File: src/rtl/updi_uart_tx.sv
// UPDI-framed UART transmitter: start, 8 data bits LSB first, optional even parity, 1-2 stop bits.
// Drains the TX FIFO one byte per frame and drives the single-wire line level plus its output enable.
module updi_uart_tx #(
    parameter int UART_CLK_DIV = 1736,
    parameter int STOP_BITS    = 2,
    parameter int PARITY_EN    = 1
) (
    input  logic       clk,
    input  logic       rst,
    input  logic [7:0] fifo_data,
    input  logic       fifo_empty,
    output logic       fifo_rd_en,
    input  logic       inhibit,
    output logic       tx,
    output logic       tx_oe,
    output logic       busy,
    output logic       frame_done
);

    localparam int BW = $clog2(UART_CLK_DIV);
    localparam logic [BW-1:0] BAUD_LAST = BW'(UART_CLK_DIV - 1);
    localparam logic [BW-1:0] BAUD_PRE  = BW'(UART_CLK_DIV - 2);
    localparam logic [2:0]    STOP_LAST = 3'(STOP_BITS - 1);

    typedef enum logic [2:0] {
        ST_IDLE   = 3'd0,
        ST_LOAD   = 3'd1,
        ST_START  = 3'd2,
        ST_DATA   = 3'd3,
        ST_PARITY = 3'd4,
        ST_STOP   = 3'd5
    } state_t;

    state_t        state_r;
    logic [BW-1:0] baud_r;
    logic [2:0]    bit_r;
    logic [7:0]    shift_r;
    logic          parity_r;
    logic          tx_r;
    logic          tx_oe_r;
    logic          busy_r;
    logic          frame_done_r;
    logic          rd_en_s;
    logic          baud_end_s;

    // XOR of the data bits is exactly the bit that makes the total count of ones even
    function automatic logic even_parity(input logic [7:0] d);
        return ^d;
    endfunction

    assign rd_en_s    = (state_r == ST_IDLE) && !fifo_empty && !inhibit && !rst;
    assign baud_end_s = (baud_r == BAUD_LAST);

    assign fifo_rd_en = rd_en_s;
    assign tx         = tx_r;
    assign tx_oe      = tx_oe_r;
    assign busy       = busy_r;
    assign frame_done = frame_done_r;

    // Frame sequencer: state, baud/bit counters and registered line outputs move together
    always_ff @(posedge clk) begin
        if (rst) begin
            state_r      <= ST_IDLE;
            baud_r       <= '0;
            bit_r        <= 3'd0;
            shift_r      <= 8'd0;
            parity_r     <= 1'b0;
            tx_r         <= 1'b1;
            tx_oe_r      <= 1'b0;
            busy_r       <= 1'b0;
            frame_done_r <= 1'b0;
        end else begin
            frame_done_r <= 1'b0;
            case (state_r)
                ST_IDLE: begin
                    if (rd_en_s) begin
                        state_r <= ST_LOAD;
                        busy_r  <= 1'b1;
                    end
                end
                ST_LOAD: begin
                    shift_r  <= fifo_data;
                    parity_r <= even_parity(fifo_data);
                    baud_r   <= '0;
                    bit_r    <= 3'd0;
                    tx_r     <= 1'b0;
                    tx_oe_r  <= 1'b1;
                    state_r  <= ST_START;
                end
                ST_START: begin
                    if (baud_end_s) begin
                        baud_r  <= '0;
                        bit_r   <= 3'd0;
                        tx_r    <= shift_r[0];
                        state_r <= ST_DATA;
                    end else begin
                        baud_r <= baud_r + BW'(1);
                    end
                end
                ST_DATA: begin
                    if (baud_end_s) begin
                        baud_r <= '0;
                        if (bit_r == 3'd7) begin
                            bit_r <= 3'd0;
                            if (PARITY_EN != 0) begin
                                tx_r    <= parity_r;
                                state_r <= ST_PARITY;
                            end else begin
                                tx_r    <= 1'b1;
                                state_r <= ST_STOP;
                            end
                        end else begin
                            bit_r   <= bit_r + 3'd1;
                            shift_r <= shift_r >> 1;
                            tx_r    <= shift_r[1];
                        end
                    end else begin
                        baud_r <= baud_r + BW'(1);
                    end
                end
                ST_PARITY: begin
                    if (baud_end_s) begin
                        baud_r  <= '0;
                        bit_r   <= 3'd0;
                        tx_r    <= 1'b1;
                        state_r <= ST_STOP;
                    end else begin
                        baud_r <= baud_r + BW'(1);
                    end
                end
                ST_STOP: begin
                    if (baud_end_s) begin
                        baud_r <= '0;
                        if (bit_r == STOP_LAST) begin
                            bit_r   <= 3'd0;
                            tx_oe_r <= 1'b0;
                            busy_r  <= 1'b0;
                            state_r <= ST_IDLE;
                        end else begin
                            bit_r <= bit_r + 3'd1;
                        end
                    end else begin
                        baud_r <= baud_r + BW'(1);
                        // registered pulse must land on the very last clk of the final stop bit
                        frame_done_r <= (bit_r == STOP_LAST) && (baud_r == BAUD_PRE);
                    end
                end
                default: begin
                    state_r <= ST_IDLE;
                    baud_r  <= '0;
                    bit_r   <= 3'd0;
                    tx_r    <= 1'b1;
                    tx_oe_r <= 1'b0;
                    busy_r  <= 1'b0;
                end
            endcase
        end
    end

endmodule

File: config.mk
export PLATFORM = asap7
export DESIGN_NAME = updi_uart_tx
export DESIGN_NICKNAME = d
export VERILOG_FILES = /design/src/rtl/updi_uart_tx.sv
export SDC_FILE = /design/constraint.sdc
export NUM_CORES = 1
export LEC_CHECK = 0
export BUFFER_PORTS_ARGS = -buffer_cell BUFx4_ASAP7_75t_R
export CORE_MARGIN = 0.5
export CORE_UTILIZATION = 59
export CORNER = TC
export DETAILED_ROUTE_END_ITERATION = 10
export PLACE_DENSITY = 0.91
export SYNTH_ARGS = -nofsm -noshare
export SYNTH_HDL_FRONTEND = slang
export SYNTH_SLANG_ARGS = --single-unit
File: constraint.sdc
# times in ps, capacitances in fF
create_clock -name clk -period 430 [get_ports clk]
set_clock_uncertainty 20 [all_clocks]
set_input_delay 21.5 -clock clk [delete_from_list [all_inputs] [get_ports clk]]
set_output_delay 21.5 -clock clk [all_outputs]
set_load 3 [all_outputs]
[Yosys cells after proc, flatten, opt, wreduce, memory -nomap -nowiden]
Cells that the tools add are included.
Word-level totals
  bits of input ports: 12
  memories: 0
  bits in registers: 30
  ROM bits: 0
  RAM bits: 0
  latch bits: 0
Operators by class
  equal/unequal tests: 18
  div/mod/pow operators: 0
  $mul: 0
  shift operators: 0
  reductions and logical operators: 22
  order comparisons: 0
  $add $sub $neg: 2
  bitwise gates (word level): 5
  mux-type cells: 29
Operators by type and width (number)
  $mux W3: 12
  $eq A11 B11 Y1 const B: 2
  $pmux W11 S2: 1
  $pmux W3 S6: 1
  $mux W8: 2
  $ne A2 B2 Y1 const B: 8
  $pmux W8 S2: 1
  $pmux W3 S4: 1
  $reduce_and A4 Y1: 3
  $reduce_or A4 Y1: 3
  $add A11 B1 Y11 const B: 1
  $mux W11: 1
  $eq A3 B3 Y1 const B: 3
  $reduce_xor A8 Y1: 1
  $mux W1: 7
  $reduce_and A7 Y1: 1
  $eq A3 B1 Y1 const B: 2
  $eq A3 B2 Y1 const B: 2
  $pmux W1 S3: 2
  $reduce_and A3 Y1: 2
  $not A1 Y1: 5
  $pmux W1 S5: 1
  $logic_and A1 B1 Y1: 4
  $reduce_or A2 Y1: 2
  other kinds (6): 8

[Logic depth before layout (Yosys ltp)]
Gate-level depths: netlist (run 1).
  depth in word-level cells: 6
  gate-level depth with buffers: 7
  gate-level depth less buffers: 5

[Worst setup path before layout (run 1)]
Ideal clock, no wire load.
  path kind: register to register
  start point: register baud_r[1]
  end point: register bit_r[1]
  path buffers: 0
  data arrival time: 267.2 ps
  period minus slack after synthesis: 308.8 ps
  path slack: 121.2 ps
  stages on the path, launching flop included: 6
  cell sequence: DFFHQNx1 OR3x2 OR5x1 AO21x2 OR4x1 AOI21x1
Between the ends
  cells in the longest elaborated chain, start to end: 3
  elaborated cells on any way between the ends: 5
  those cells by class: 4 x eq/ne; 1 x reduce/logical
RTL lines
  start: declaration: RTL line 35  | logic [BW-1:0] baud_r;
  start signal: assignment: RTL line 97  | baud_r <= baud_r + BW'(1);
  start signal: assignment: RTL line 118  | baud_r <= baud_r + BW'(1);
  start signal: assignment: RTL line 128  | baud_r <= baud_r + BW'(1);
  $eq A11 B11 Y1 (*): RTL line 52  | assign baud_end_s = (baud_r == BAUD_LAST);
  $ne A2 B1 Y1 (no source line) or $ne A2 B2 Y1 (tied branches)
  $reduce_and A4 Y1 (no source line) (*)
  end signal: assignment: RTL line 113  | bit_r <= bit_r + 3'd1;
  end signal: assignment: RTL line 140  | bit_r <= bit_r + 3'd1;
  end: declaration: RTL line 36  | logic [2:0] bit_r;
Mark *: on every way between the ends. The rest lies on a longest branch, timed or not.
A chain may end at the register's enable or synchronous reset.

[Final worst setup path (run 1)]
  start point: register state_r[2]
  end point: register shift_r[6]
Between the ends
  cells in the longest elaborated chain, start to end: 3
  elaborated cells on any way between the ends: 7
  those cells by class: 4 x eq/ne; 1 x mux; 2 x reduce/logical
RTL lines
  start: declaration: RTL line 34  | state_t state_r;
  start signal: assignment: RTL line 63  | state_r <= ST_IDLE;
  start signal: assignment: RTL line 77  | state_r <= ST_LOAD;
  start signal: assignment: RTL line 88  | state_r <= ST_START;
  $eq A3 B2 Y1 or $eq A3 B1 Y1 (tied branches): RTL line 74  | case (state_r)
  $ne A2 B2 Y1 (no source line) or $reduce_bool A2 Y1 (tied branches)
  $reduce_and A3 Y1 (no source line)
  end signal: assignment: RTL line 82  | shift_r <= fifo_data;
  end signal: assignment: RTL line 114  | shift_r <= shift_r >> 1;
  end: declaration: RTL line 37  | logic [7:0] shift_r;
Several ways; a longest one is shown, not always the timed one.

==> qor.txt, run 1 <==
Status - complete, no violations
Mapped Area - 26.46 sq um
Cts repair resizes - 0
Inserted Clock Buffers - 5
Share of cells above drive strength 1 - 36.70%
Clock Pin Slew Worst Setup and Hold Paths - 27 ps
Post-layout minimum cycle time - 343.8 ps
CP max stage delay - 93 ps
Relative slew margins - 66.35%
HPWL Detailed - 308.6 um
Combinational share of power - 42.3%
Leakage power - 25.19 nW
Crit path kind - reg -> reg
Setup violation total in the final timing report - 0
Slowest cell on the critical path - DFFHQNx1
Most Crowded Layer GR - M2
Internal - 0.0001915 W
CTS Buffer Depth - 2
Later-pin clock latency in the skew report - 49 ps
GRT Overall Usage - 9.605%
CP max FO - 19
Row Count - 24
M2 Use GR - 22.72%
Largest net degree at the start of global routing - 20
Syn_area_per_cell - 0.1304 sq um
HP Class - in -> reg
Most frequent cell after synthesis - DFFHQNx1
CP arrival - 358 ps
Global-route wire length before repair - 715 um
Starting density of the core - 61.48%
Routed vias/inst - 7.049
Peak supply drop - 0.002422 V
Sw Share - 35.52%
Setup crit end kind - register
Post-synth top cells - 30 x DFFHQNx1, 17 x OR3x1, 15 x AND3x1
Area of the core - 43.04 sq um
Critical path buffers and inverters - 2
Vias in the first global route - 1657
Crit path launch type - register
Synth top area share - 33.06%
Setup Fix Bufs, Post-CTS - 0
GP Congestion - 0.5062
Drt first pass iters - 4
Yosys warning count - 1
Root buffer cell - BUFx2
Sequential Power Share - 43.4%
FMAX - 2909 MHz
Ys async rst share - 0%
M3 usage - 18.40%
Worst-path cell chain - INVx1 > OR3x1 > BUFx3 > OA22x2 > OA211x2 > AOI211x1
Power, Total - 0.0002971 W
Drt total wl - 426 um
Distinct cells, synth - 33
Required time of the critical path - 444 ps
Area leader, netlist - DFFHQNx1
Routed wire per std cell - 1.602 um
I/O pin total - 17
Port Buf Inserts - 16
Psw - 0.0001055 W
Final net count - 230
RSZ-0062 raised after global routing - false
Endpoints failing hold - 0
P per Cell Area - 10100 nW/um^2
Maxcap violations - 0
Die H - 7.697 um
Die area - 59.24 sq um
Setup_tns - 0 ps
Iteration-0 DRC Markers - 49
Fill cells - 193
Max Transition Viols Final - 0
FF/Latch Area - 8.748 sq um
H-tree levels - 2
# diodes - 0
Worst slew pin tran - 107.7 ps
Clock power frac - 14.3%
Cells after Synth - 203
Post-Syn Nets - 215
Clock Sinks - 30
Synthesized flop and latch total - 30
Ys flop type - DFFHQNx1
Top cells by area, synth - DFFHQNx1 33%, AOI211x1 6.0%, OR3x1 5.6%, XNOR2x2 5.5%, OA21x2 5.0%
Grt M4 use - 3.307%
Hold slack - 2.729 ps
Via total after detailed routing - 1875
Top delay family on crit path - compound AO/OA/AOI/OAI gates
DRC - 0
Area Overhead vs Synth - 11.13%
Sequential fraction of the synthesis area - 33.06%
Fin crit share - 79.95%
Final ANT Viol Nets - 0
Cts hold-fix bufs - 3
Area of the multi-input gates - 16.14 sq um
GRT overflow - 0
Overall die width - 7.697 um
CTS tree - done
cell type report:
class | count | share of cell area [%]
clock buffer | 7 | 1.735
inverter | 15 | 2.281
multi-input combinational | 146 | 54.88
sequential | 30 | 29.75
tap | 48 | 4.760
timing repair buffer | 20 | 6.594
registers in the layout (all words and copies together) (netlist names):
| name | flops |
|---|---|
| baud_r | 11 |
| bit_r | 3 |
| busy | 1 |
| frame_done | 1 |
| parity_r | 1 |
| shift_r | 8 |
| state_r | 3 |
| tx | 1 |
| tx_oe | 1 |
power by group through the flow:
stage,clock network (W),logic [W],registers [W]
after global routing,0.0000451,0.000131,0.000130
final,0.0000424,0.000126,0.000129
after floorplan,0,0.000119,0.000126
after CTS,0.0000429,0.000126,0.000129
after global placement,0,0.000124,0.000132
after detailed placement,0,0.000125,0.000133
kinds of logic (layout without fill, tap and decap cells):
logic type / Yosys count / after routing / share of synthesized area [%]
flops: 30 / 30 / 33.06
xor+xnor: 12 / 12 / 7.273
simple gates: 78 / 78 / 27.33
compound gates: 56 / 56 / 26.39
buf+inv: 27 / 42 / 5.950
routing by layer:
layer / vias to the layer above / wire length (um)
M1: 758 / -
M2: 983 / 160
M3: 114 / 213
M4: 20 / 42
M5: 0 / 10
M6: 0 / 0
M7: - / 0
worst reg2reg max path: cells and delay by family (launching register included):
| kind | cells | stage delay (ps) |
|---|---|---|
| AOI/OAI and AO/OA | 3 | 99 |
| buffers and inverters | 2 | 80 |
| DFF | 1 | 93 |
| and+or+nand+nor | 1 | 37 |
path summary, 6_finish.rpt:
kind / from / cells past startpoint / slack (ps) / to
worst min register to register: shift_r[5] / 1 / 37 / shift_r[5]
worst max register to register: state_r[2] / 6 / 86 / shift_r[6]
worst min-delay path: rst / 4 / 3 / state_r[1]
worst max-delay path: state_r[2] / 6 / 86 / shift_r[6]
cell usage in the layout (no fill, tap or decap), types with 3 or more instances in the layout:
cell / instances
XOR2x2: 3
BUFx2: 10
AND3x1: 15
AND2x2: 9
OR2x2: 3
BUFx4: 16
DFFHQNx1: 30
NOR2x1: 7
NAND2x1: 13
AOI211x1: 9
OA211x2: 10
OA21x2: 13
OR3x1: 17
OAI21x1: 4
AND4x1: 4
AO21x1: 7
NOR3x1: 3
OR4x1: 4
INVx1: 14
XNOR2x2: 9
per-stage QoR:
step                area, sq um  std cells  setup WS, ps  utilization, %
finish                    29.41        266         86.22           68.33
global route              29.41        266         76.35           68.33
CTS                       29.41        266         89.95           68.33
detailed placement        28.68        256         87.26           66.63
global placement          28.68        256         92.06           66.63
floorplan                 26.46        203         121.2               -
Note: power is estimated with default switching activity, not from simulation.
==> inputs of run 2 (changes only) <==
Settings changed: CORE_UTILIZATION 59 to 54, PLACE_DENSITY 0.91 to 0.88.
Clock period 430 ps to 300 ps, I/O delays scaled along.
==> run 2 against run 1 <==
Register-to-register slack got worse by 69 ps. Design area is 9.2% higher. Utilization rose by 0.52 points. Power is 54% higher. Wire length increased by 16%. Die area rose by 8.0%. Combinational power grew 72%. Final cell count rose by 12%. Largest cell class unchanged. Largest power group is now combinational logic. Highest routed layer unchanged.
==> qor.txt, run 2 (synthesized netlist as in run 1, its figures left out) <==
Worst r2r src - state_r[1]
Area Overhead vs Synth - 21.38%
H-tree levels - 2
Crit path launch type - register
CTS tree - done
Leakage power - 30.11 nW
Die H - 8 um
Relative slew margins - 66.49%
Setup_tns - 0 ps
GRT overflow - 0
Endpoints failing hold - 0
Clock Sinks - 30
R2r endpoint - baud_r[10]
Vias in the first global route - 1982
Via total after detailed routing - 2035
Root buffer cell - BUFx2
HPWL Detailed - 358.4 um
Largest regs - baud_r: 11 flops, shift_r: 8 flops
Inserted Clock Buffers - 5
Crit path kind - reg -> out
Area of the core - 46.66 sq um
Peak supply drop - 0.003331 V
Routed wire per std cell - 1.659 um
FF-to-FF setup slack - 18 ps
Later-pin clock latency in the skew report - 50 ps
Largest net degree at the start of global routing - 16
Worst setup margin - 16.75 ps
Overall die width - 8 um
Global-route wire length before repair - 825 um
GRT Overall Usage - 9.934%
Starting density of the core - 56.72%
P per Cell Area - 14240 nW/um^2
# diodes - 0
DRC - 0
Drt total wl - 496 um
CP arrival - 248 ps
Most flops, register - baud_r
Final net count - 262
I/O pin total - 17
Most common cell after layout, fill and taps aside - DFFHQNx1
Worst slew pin tran - 107.2 ps
CTS Buffer Depth - 2
Final ANT Viol Nets - 0
Post-layout minimum cycle time - 283.3 ps
Required time of the critical path - 265 ps
Hold EP - shift_r[7]
Max Transition Viols Final - 0
RSZ-0062 raised after global routing - false
Fin crit share - 94.42%
Clock Pin Slew Worst Setup and Hold Paths - 29 ps
Status - complete, no violations
Maxcap violations - 0
Max reg flops - 11
Row Count - 25
Setup violation total in the final timing report - 0
DP Worst Slack - 25.02 ps
Setup crit end kind - primary output
Share of cells above drive strength 1 - 44.58%
HP Class - in -> reg
Worst reg-to-reg path cell count - 6
Hold Crit Start - fifo_data[7]
CP max FO - 5
GP Congestion - 0.5336
Iteration-0 DRC Markers - 48
Port Buf Inserts - 16
Most frequent cells in the layout - 30 x DFFHQNx1, 25 x BUFx3, 17 x OR3x1, 16 x BUFx2, 16 x BUFx4
Die area - 64.00 sq um
Drt first pass iters - 4
Worst hold stages - 4
Routed vias/inst - 6.806
FMAX - 3530 MHz
[run 2: changes by cell type in the layout (fill, tap and decap cells not counted)]
cell and change:
BUFx2 +6, BUFx4f +1, BUFx3 +24
[run 2: layer usage]
metal | part of all wire, % | GRT usage, % | wire, um
M7 | 0 | 0 | 0
M6 | 0 | 0 | 0
M5 | 2.6 | 3.111 | 13
M4 | 11 | 2.587 | 53
M3 | 52 | 20.79 | 256
M2 | 35 | 21.45 | 172
[run 2: layout make-up]
type / count / area [sq um]
sequential: 30 / 8.748
fill: 224 / 14.54
clock buffer: 6 / 0.4811
multi-input combinational: 146 / 16.14
tap: 50 / 1.458
inverter: 15 / 0.6707
timing repair buffer: 52 / 4.622
[run 2: worst max-delay path by stage]
| stage | slack [ps] | endpoint | startpoint |
|---|---|---|---|
| after global routing | 8 | fifo_rd_en | state_r[2] |
| after global placement | 27 | tx | baud_r[0] |
| after detailed placement | 25 | state_r[1] | state_r[1] |
| final | 17 | fifo_rd_en | state_r[2] |
| after floorplan | 0.3 | bit_r[1] | baud_r[1] |
| after CTS | 19 | fifo_rd_en | state_r[2] |
[run 2: critical path, stage by stage, from the launching register on]
cell	delay, ps
DFFHQNx1	63
INVx1	16
BUFx3	26
OR3x1	41
NOR2x1	21
BUFx4	31
[run 2: metrics by stage]
step	std cells	hold slack, ps	util (%)	cell area (sq um)	total power, W
2_1_floorplan	203	14.76	-	26.46	0.0003508
5_1_grt	299	3.890	68.84	32.12	0.0004705
3_3_place_gp	281	31.42	65.91	30.75	0.0003911
3_5_place_dp	281	33.29	65.91	30.75	0.0003939
6_report	299	6.292	68.84	32.12	0.0004573
4_1_cts	299	7.082	68.84	32.12	0.0004558
[run 2: power breakdown]
| part | total, W | switching [W] | leakage (nW) | internal (W) |
|---|---|---|---|---|
| clock network | 0.0000611 | 0.0000380 | 0.477 | 0.0000231 |
| logic | 0.000217 | 0.000106 | 23.0 | 0.000111 |
| registers | 0.000179 | 0.0000169 | 6.63 | 0.000162 |
| total | 0.000457 | 0.000161 | 30.1 | 0.000297 |
[run 2: what timing repair did]
item                                   in CTS  in global routing
setup buffers                               1                  0
setup endpoints to repair                   1                  0
hold buffers                               11                  0
resized for setup                           0                  0
endpoints found under the hold margin      13                  0
==> inputs of run 3 (changes only) <==
Settings changed: CORE_UTILIZATION 54 to 55, CTS_BUF_LIST from default to BUFx4_ASAP7_75t_R BUFx8_ASAP7_75t_R, PLACE_DENSITY 0.88 to 0.89, SLEW_MARGIN from default to 20.
==> run 3 against run 2 <==
First-iteration DRC count decreased by 10%. Sequential share of layout area decreased by 0.27 points. Setup slack got worse by 11 ps. Sequential power about the same. Die area decreased by 1.6%. Combinational power about the same. Flip-flop and latch count unchanged. Design area increased by 1.2%. Via count increased by 2.2%. Critical endpoint unchanged.
==> qor.txt, run 3 (synthesized netlist as in run 1, its figures left out) <==
CP arrival - 260 ps
GP Congestion - 0.5148
FF-to-FF setup slack - 9 ps
Overall die width - 7.936 um
Global-route wire length before repair - 842 um
Power, Total - 0.0004847 W
Area Overhead vs Synth - 22.81%
Required time of the critical path - 265 ps
Port Buf Inserts - 16
Die area - 62.98 sq um
GRT Overall Usage - 11.27%
H-tree levels - 2
Hold slack - 3.803 ps
Peak supply drop - 0.002857 V
GRT overflow - 0
Status - complete, no violations
FMAX - 3393 MHz
Crit path launch type - register
CP max FO - 7
Post-Layout Cell Count - 301
RSZ-0062 raised after global routing - false
CTS tree - done
Most flops, register - baud_r
Routed vias/inst - 6.907
# diodes - 0
Setup_tns - 0 ps
Relative slew margins - 66.25%
I/O pin total - 17
CTS Buffer Depth - 2
Worst slew pin tran - 108.0 ps
Area of the core - 46.29 sq um
Setup crit end kind - primary output
Root buffer cell - BUFx4
Vias in the first global route - 1912
Final ANT Viol Nets - 0
Starting density of the core - 57.17%
Crit path kind - reg -> out
Leakage power - 30.75 nW
Placed insts - 279
HP Class - in -> reg
Row Count - 25
HPWL Detailed - 364.6 um
Routed wire per std cell - 1.694 um
Setup violation total in the final timing report - 0
Die H - 7.936 um
Later-pin clock latency in the skew report - 55 ps
Drt total wl - 510 um
Clock Pin Slew Worst Setup and Hold Paths - 21 ps
Share of cells above drive strength 1 - 45.42%
Iteration-0 DRC Markers - 43
Routed wl M3 - 272 um
DRC - 0
Max Transition Viols Final - 0
Largest regs - baud_r: 11 flops, shift_r: 8 flops
Routed M2 length - 179 um
Fin crit share - 98.23%
Endpoints failing hold - 0
DP Worst Slack - 13.87 ps
Drt first pass iters - 2
Most frequent cells in the layout - 29 x DFFHQNx1, 25 x BUFx3, 22 x BUFx4, 17 x OR3x1, 15 x AND3x1
Most common cell after layout, fill and taps aside - DFFHQNx1
Worst setup margin - 5.311 ps
Final net count - 262
Max reg flops - 11
Largest net degree at the start of global routing - 16
Maxcap violations - 0
P per Cell Area - 14910 nW/um^2
Via total after detailed routing - 2079
Clock Sinks - 30
Post-layout minimum cycle time - 294.7 ps
Inserted Clock Buffers - 5
M4 WL post-DR - 46 um
==> run 3: cell count changes in the layout (fill, tap and decap cells not counted), sizes merged <==
| cell | before | now |
|---|---|---|
| BUF | 58 | 59 |
| INV | 15 | 16 |
==> run 3: final timing paths <==
path	startpoint	to	depth (start not counted)
setup reg to reg	state_r[1]	shift_r[2]	6
hold reg to reg	shift_r[0]	shift_r[0]	1
hold / removal	fifo_data[7]	shift_r[7]	4
setup / recovery	state_r[0]	fifo_rd_en	5
==> run 3: critical path: stages (launching register included) <==
cell and delay (ps):
DFFHQNx2 64, INVx2 19, BUFx3 26, OR3x1 40
NOR2x1 23, BUFx4 32
==> run 3: per-stage QoR <==
step                cell area (sq um)  utilization, %
floorplan                       26.46               -
global placement                30.57           66.05
detailed placement              30.57           66.05
CTS                             32.41           70.02
global route                    32.50           70.20
finish                          32.50           70.20
==> run 3: metal layers <==
metal	track usage (%)	part of all wire, %
M7	0	0
M6	0	0
M5	3.720	2.2
M4	3.064	9.0
M3	24.26	53
M2	23.17	35
==> run 3: where the power goes <==
part	internal (W)	switching (W)	leakage [nW]
logic	0.000110	0.000106	23.1
registers	0.000163	0.0000168	6.68
clock network	0.0000478	0.0000412	1.01
==> run 3: timing repair <==
action                     CTS  global route
setup buffers                2             1
hold buffers                11             0
hold endpoints to repair    13             0
setup endpoints to repair    1             1
gates resized for setup      1             0
==> run 3: area by class of cell <==
class,count,area [sq um]
Fill cell,226,13.79
Tap cell,50,1.458
Clock inverter,1,0.05832
Sequential cell,30,8.763
Clock buffer,7,0.7873
Timing Repair Buffer,52,4.622
Inverter,15,0.6707
Multi-Input combinational cell,146,16.14
